## src/rtl/lms_adapt_ctrl.sv

```systemverilog
// Step-size scheduler and convergence monitor for the 16-tap LMS adaptive FIR.
// Optional mu annealing in COARSE is enabled by defining LMS_MU_ANNEAL_EN.
module lms_adapt_ctrl #(
    parameter int unsigned E_W       = 33,
    parameter int unsigned WIN_LOG2  = 6,
    parameter int unsigned FLUSH_CYC = 16,
    parameter int unsigned MU_COARSE = 4,
    parameter int unsigned MU_FINE   = 8,
    parameter int unsigned MU_FREEZE = 40,
    parameter int unsigned CONV_WINS = 4
) (
    input  logic                          clk,
    input  logic                          reset,
    input  logic                          start,
    input  logic                          abort,
    input  logic signed [E_W-1:0]         e_in,
    input  logic [E_W-2+WIN_LOG2:0]       thr_conv,
    input  logic [E_W-2+WIN_LOG2:0]       thr_div,
    output logic                          filt_rst_n,
    output logic [7:0]                    mu_out,
    output logic [2:0]                    state_out,
    output logic                          converged,
    output logic                          diverged,
    output logic [E_W-2+WIN_LOG2:0]       win_energy
);

    localparam int unsigned ACC_W = E_W - 1 + WIN_LOG2;
    localparam int unsigned MAG_W = E_W - 1;
    localparam int unsigned FL_W  = $clog2(FLUSH_CYC + 1);
    localparam int unsigned Q_W   = $clog2(CONV_WINS + 1);

    typedef enum logic [2:0] {
        S_IDLE   = 3'd0,
        S_FLUSH  = 3'd1,
        S_COARSE = 3'd2,
        S_FINE   = 3'd3,
        S_TRACK  = 3'd4,
        S_FAULT  = 3'd5
    } state_t;

    state_t               state_q, state_d;
    logic [WIN_LOG2-1:0]  win_cnt;
    logic [ACC_W-1:0]     acc;
    logic [Q_W-1:0]       qual;
    logic [FL_W-1:0]      flush_cnt;

    logic [MAG_W-1:0]     mag;
    logic [ACC_W:0]       sum_ext;
    logic [ACC_W-1:0]     energy;
    logic                 accum;
    logic                 win_end;
    logic                 over;
    logic                 quiet;
    logic                 hit;
    logic [Q_W-1:0]       qual_inc;
    logic                 qual_full;
    logic [7:0]           mu_d;

    // Saturating magnitude: the most negative input has no positive twin.
    always_comb begin
        mag = e_in[E_W-2:0];
        if (e_in[E_W-1]) begin
            if (e_in[E_W-2:0] == '0)
                mag = '1;
            else
                mag = ~e_in[E_W-2:0] + MAG_W'(1);
        end
    end

    always_comb begin
        accum     = (state_q == S_COARSE) || (state_q == S_FINE) || (state_q == S_TRACK);
        sum_ext   = {1'b0, acc} + {{(WIN_LOG2 + 1){1'b0}}, mag};
        energy    = sum_ext[ACC_W] ? '1 : sum_ext[ACC_W-1:0];
        win_end   = accum && (win_cnt == '1);
        over      = energy > thr_div;
        quiet     = energy < thr_conv;
        // In TRACK the counter tallies misses; elsewhere it tallies quiet windows.
        hit       = (state_q == S_TRACK) ? !quiet : quiet;
        qual_inc  = qual + Q_W'(1);
        qual_full = hit && (qual_inc == Q_W'(CONV_WINS));
    end

    always_comb begin
        state_d = state_q;
        if (abort) begin
            state_d = S_IDLE;
        end else begin
            case (state_q)
                S_IDLE, S_FAULT: begin
                    if (start)
                        state_d = S_FLUSH;
                end
                S_FLUSH: begin
                    if (flush_cnt == FL_W'(FLUSH_CYC - 1))
                        state_d = S_COARSE;
                end
                S_COARSE, S_FINE, S_TRACK: begin
                    if (win_end) begin
                        if (over)
                            state_d = S_FAULT;
                        else if (qual_full) begin
                            case (state_q)
                                S_COARSE: state_d = S_FINE;
                                S_FINE:   state_d = S_TRACK;
                                default:  state_d = S_COARSE;
                            endcase
                        end
                    end
                end
                default: state_d = S_IDLE;
            endcase
        end
    end

    always_comb begin
        mu_d = 8'(MU_FREEZE);
        case (state_d)
            S_COARSE: begin
                if (state_q != S_COARSE)
                    mu_d = 8'(MU_COARSE);
                else begin
`ifdef LMS_MU_ANNEAL_EN
                    mu_d = mu_out;
                    if (win_end && quiet && (mu_out < 8'(MU_FINE)))
                        mu_d = mu_out + 8'd1;
`else
                    mu_d = 8'(MU_COARSE);
`endif
                end
            end
            S_FINE, S_TRACK: mu_d = 8'(MU_FINE);
            default:         mu_d = 8'(MU_FREEZE);
        endcase
    end

    always_ff @(posedge clk or negedge reset) begin
        if (!reset)
            state_q <= S_IDLE;
        else
            state_q <= state_d;
    end

    always_ff @(posedge clk or negedge reset) begin
        if (!reset) begin
            filt_rst_n <= 1'b1;
            mu_out     <= 8'(MU_FREEZE);
            converged  <= 1'b0;
            diverged   <= 1'b0;
            win_energy <= '0;
        end else begin
            filt_rst_n <= !((state_d == S_FLUSH) || (state_d == S_FAULT));
            mu_out     <= mu_d;
            converged  <= (state_d == S_TRACK);
            diverged   <= (state_d == S_FAULT);
            if (win_end)
                win_energy <= energy;
        end
    end

    always_ff @(posedge clk or negedge reset) begin
        if (!reset) begin
            win_cnt   <= '0;
            acc       <= '0;
            qual      <= '0;
            flush_cnt <= '0;
        end else if (state_d != state_q) begin
            win_cnt   <= '0;
            acc       <= '0;
            qual      <= '0;
            flush_cnt <= '0;
        end else begin
            if (accum) begin
                win_cnt <= win_cnt + WIN_LOG2'(1);
                if (win_end) begin
                    acc  <= '0;
                    qual <= hit ? qual_inc : '0;
                end else begin
                    acc <= energy;
                end
            end
            if (state_q == S_FLUSH)
                flush_cnt <= flush_cnt + FL_W'(1);
        end
    end

    assign state_out = state_q;

endmodule

```

## config.mk

```make
export PLATFORM = asap7
export DESIGN_NAME = lms_adapt_ctrl
export DESIGN_NICKNAME = d
export VERILOG_FILES = /design/src/rtl/lms_adapt_ctrl.sv
export SDC_FILE = /design/constraint.sdc
export NUM_CORES = 1
export LEC_CHECK = 0
export BUFFER_PORTS_ARGS = -buffer_cell BUFx2_ASAP7_75t_R
export CORE_ASPECT_RATIO = 1.5
export CORE_MARGIN = 2
export CORE_UTILIZATION = 30
export CORNER = BC
export CTS_BUF_LIST = BUFx4_ASAP7_75t_R BUFx8_ASAP7_75t_R
export CTS_CLUSTER_SIZE = 10
export DETAILED_ROUTE_END_ITERATION = 7
export HOLD_SLACK_MARGIN = 5.0
export SYNTH_ARGS = -nofsm -noshare
export SYNTH_HDL_FRONTEND = slang
export SYNTH_SLANG_ARGS = --single-unit
```

## constraint.sdc

```tcl
# times in ps, capacitances in fF
create_clock -name clk -period 790 [get_ports clk]
set_clock_uncertainty 10 [all_clocks]
set_input_delay 79 -clock clk [delete_from_list [all_inputs] [get_ports clk]]
set_output_delay 79 -clock clk [all_outputs]
set_load 0.5 [all_outputs]
```

==> results by group <==
Cells and area
  – Final Cell Area: 225 µm²
  – NumNets Final: 1,887
  – Commonest non-fill, non-tap cell in the layout: BUFx2
  – Leading cell types in the layout, fill and taps excluded: 159 x BUFx2, 136 x INVx1, 100 x AO21x1, 99 x DFFASRHQNx1, 99 x TIEHIx1
  – Share of cells above drive strength 1: 45.8%
  – Non-Filler Instances: 2,010
  – Layout overhead on the synthesized area: 11.6%
  – Filler instances: 3,117
  – Number of antenna cells inserted: 0

Synthesis
  – Compound-gate portion of the synthesized area: 29.3%
  – Largest family of logic cells by synthesized area: simple AND/OR/NAND/NOR gates
  – Avg Inst Size Synth: 0.132 µm²
  – Cells after Synth: 1,522
  – XOR/XNOR Fraction of Synth Area: 9.02%
  – Register bit total from synthesis: 99
  – Sequential share of the synthesized area: 18.6%
  – Most used DFF post-synth: DFFASRHQNx1
  – Mapped Area: 201 µm²
  – Yosys warning total: 1
  – Simple-gate share of the synthesized area: 32.9%
  – Adder-Cell Fraction of Synth Area: 2.51%
  – Cell variety after synth: 54
  – Asr flop ratio synth: 100%

Worst setup path
  – CP Max Fanout: 26
  – Critical path type: in2reg
  – Critical Path Source Type: input pin
  – Req. time, crit path: 811 ps
  – CP max-delay cell: OR5x1
  – CP endpoint kind: flop
  – Delay-heaviest family, CP: simple AND/OR/NAND/NOR gates
  – Worst path max stage delay: 43 ps
  – CP arrival: 771 ps
  – CP bufs+invs: 5
  – Critical path's most frequent cell: OR4x1

Die
  – Row cnt: 116
  – I/O Pins: 165
  – Horiz. Die Dim: 25.2 µm
  – DIE AREA: 899 µm²
  – Die height: 35.7 µm
  – Core Area: 660 µm²
  – Initial Utilization: 30.5%

Global routing
  – First-pass GRT wire length: 8250 µm
  – Gr ovfl total: 0
  – Largest net degree at the start of global routing: 54
  – Vias in the first global route: 14,000
  – Aggregate global-route resource usage: 7.30%

Job
  – Max Cap Violations: 0

Drt
  – M3 WL post-DR: 2880 µm
  – Number of routed nets with antenna violations: 0
  – Wire length per cell: 2.80 µm
  – Vias per cell: 7.79
  – Routed via count: 15,700
  – M4 WL: 453 µm
  – Starting DRC count in detailed routing: 329
  – Total wire length: 5640 µm
  – 1st-pass router iterations: 4
  – Routed M2 length: 2100 µm
  – DRC violations left: 0

STA
  – Hold Violations, Final: 0
  – Unrepaired setup endpoints after global routing: false
  – Final setup fails: 0
  – Worst-margin pin slew: 211 ps
  – Setup TNS: 0 ps
  – Relative slew margins: 34.0%
  – Fin. max-slew vios: 0
  – Period minus WS final: 750 ps
  – Crit share post-route: 95.0%
  – Max Freq: 1330 MHz

Power
  – Cell area power density: 2090 mW/mm²
  – Peak supply drop: 1380 µV
  – P_leak: 137 nW

CTS
  – H-tree lvl count: 3
  – Total setup buffers inserted after CTS: 0
  – Clk Latency, worst-skew pair: 47 ps
  – CTS root buf: BUFx8
  – Worst-case clock buffer depth: 2
  – CTS sink cnt: 99
  – TritonCTS Buffers: 9
  – CTS tree: built
  – Hold_buf cts: 0
  – Cts repair resizes: 0
  – CTS clk-pin slew, worst paths: 16 ps

Run status
  – Status: completed

Placed design
  – Placed Instances: 1,994
  – Port bufs: 159
  – Post-detail-place hpwl: 4800 µm
  – GP Congestion: 0.614
  – Dpl cell area: 222 µm²

Hold path
  – HP Class: reg2reg
[layout make-up]
| type | count | area (µm²) | area share [%] |
|---|---|---|---|
| clock buffer | 10 | 1.75 | 0.778 |
| clock inverter | 6 | 1.30 | 0.577 |
| inverter | 136 | 5.95 | 2.65 |
| multi-input combinational | 1196 | 149 | 66.1 |
| sequential | 99 | 37.5 | 16.7 |
| tap | 232 | 6.77 | 3.01 |
| tie | 104 | 4.55 | 2.02 |
| timing repair buffer | 227 | 18.4 | 8.19 |
[final timing paths]
path | slack [ps] | from | end | cells past startpoint
min in group asynchronous | 41 | reset | win_energy[34]$_DFFE_PN0P_ | 1
min reg2reg | 38 | win_energy[5]$_DFFE_PN0P_ | win_energy[5]$_DFFE_PN0P_ | 2
max reg2reg | 119 | acc[5]$_DFFE_PN0P_ | acc[31]$_DFFE_PN0P_ | 23
max | 40 | e_in[27] | acc[31]$_DFFE_PN0P_ | 26
max in group asynchronous | 572 | reset | acc[34]$_DFFE_PN0P_ | 2
min | 38 | win_energy[5]$_DFFE_PN0P_ | win_energy[5]$_DFFE_PN0P_ | 2
[logic make-up (layout without fill, tap and decap cells)]
group	after synthesis	count (layout)
xor+xnor	113	113
flops	99	99
fa+ha+maj	38	38
compound gates	455	455
simple gates	590	590
other cells	2	104
buf+inv	225	379
[flip-flops by register name, summed over array words and instances, names as in the netlist, 3 cells and up]
register    flops
qual            3
acc            38
win_energy     38
flush_cnt       5
mu_out          3
state_out       3
win_cnt         6
[power breakdown]
part | internal, mW | switching, mW | total [mW]
registers | 0.105 | 0.00101 | 0.106
logic | 0.101 | 0.121 | 0.222
clock network | 0.0642 | 0.0787 | 0.143
total | 0.270 | 0.201 | 0.471
[synth_stat cells, types with 4 or more instances]
cell | instances | area (µm²)
NAND2x1 | 96 | 8.40
DFFASRHQNx1 | 99 | 37.5
AOI22x1 | 16 | 2.33
OA21x2 | 84 | 8.57
NOR3x2 | 51 | 14.9
OR4x1 | 53 | 5.41
XNOR2x2 | 90 | 14.4
BUFx12f | 11 | 2.89
NOR2x1 | 46 | 4.02
OAI21x1 | 27 | 3.15
AO221x1 | 18 | 2.62
AOI221x1 | 8 | 1.63
MAJx2 | 37 | 4.86
AO22x1 | 15 | 1.97
AND4x1 | 18 | 1.84
AO21x1 | 100 | 8.75
NAND3x1 | 20 | 3.21
BUFx2 | 55 | 4.01
OR2x2 | 50 | 4.37
AND2x2 | 98 | 8.57
OR5x1 | 10 | 1.17
INVx1 | 136 | 5.95
OAI22x1 | 4 | 0.583
XOR2x2 | 20 | 3.21
AO32x1 | 10 | 1.17
AO31x2 | 16 | 3.73
OA31x2 | 25 | 5.47
AO211x2 | 14 | 3.27
OA22x2 | 35 | 5.10
BUFx3 | 14 | 1.22
AND3x1 | 57 | 4.99
BUFx6f | 6 | 0.875
OR3x1 | 63 | 5.51
OA211x2 | 34 | 3.97
AND5x1 | 8 | 0.933
AOI21x1 | 32 | 3.73
AOI211x1 | 7 | 1.22
NOR3x1 | 13 | 2.08
[routing by layer]
metal / vias up / global-route usage [%] / share of wire [%]
M6: 0 / 0 / 0
M3: 769 / 15.7 / 51
M4: 97 / 2.02 / 8.0
M1: 5842 / - / -
M5: 0 / 1.99 / 3.7
M7: - / 0 / 0
M2: 8958 / 15.5 / 37
[per-stage QoR]
step                      utilization, %  power, mW  hold WS (ps)  setup slack [ps]
after detailed placement            33.6      0.330          38.0              8.32
after global placement              33.6      0.328          38.5              9.67
after CTS                           34.1      0.473          35.3              58.3
after floorplan                        -      0.287          36.9              44.0
final                               34.1      0.471          38.2              39.9
after global routing                34.1      0.487          37.9              32.5
[worst register-to-register path, stage delays in order, from the launching register on]
cell         delay (ps)
DFFASRHQNx1          63
INVx1                30
AND3x1               27
AOI221x1             23
OR3x1                26
OA211x2              30
OA221x2              29
OR5x1                40
AND3x1               16
BUFx6f               19
BUFx3                35
AND2x2               23
OA21x2               20
AO31x2               14
AO221x1              23
OAI22x1              20
NAND2x1              17
AND3x1               15
OR4x1                28
OR4x1                36
AO21x1               19
AO32x2               30
BUFx3                44
NOR3x2               19
No activity file was read; power rests on OpenSTA's default activity.
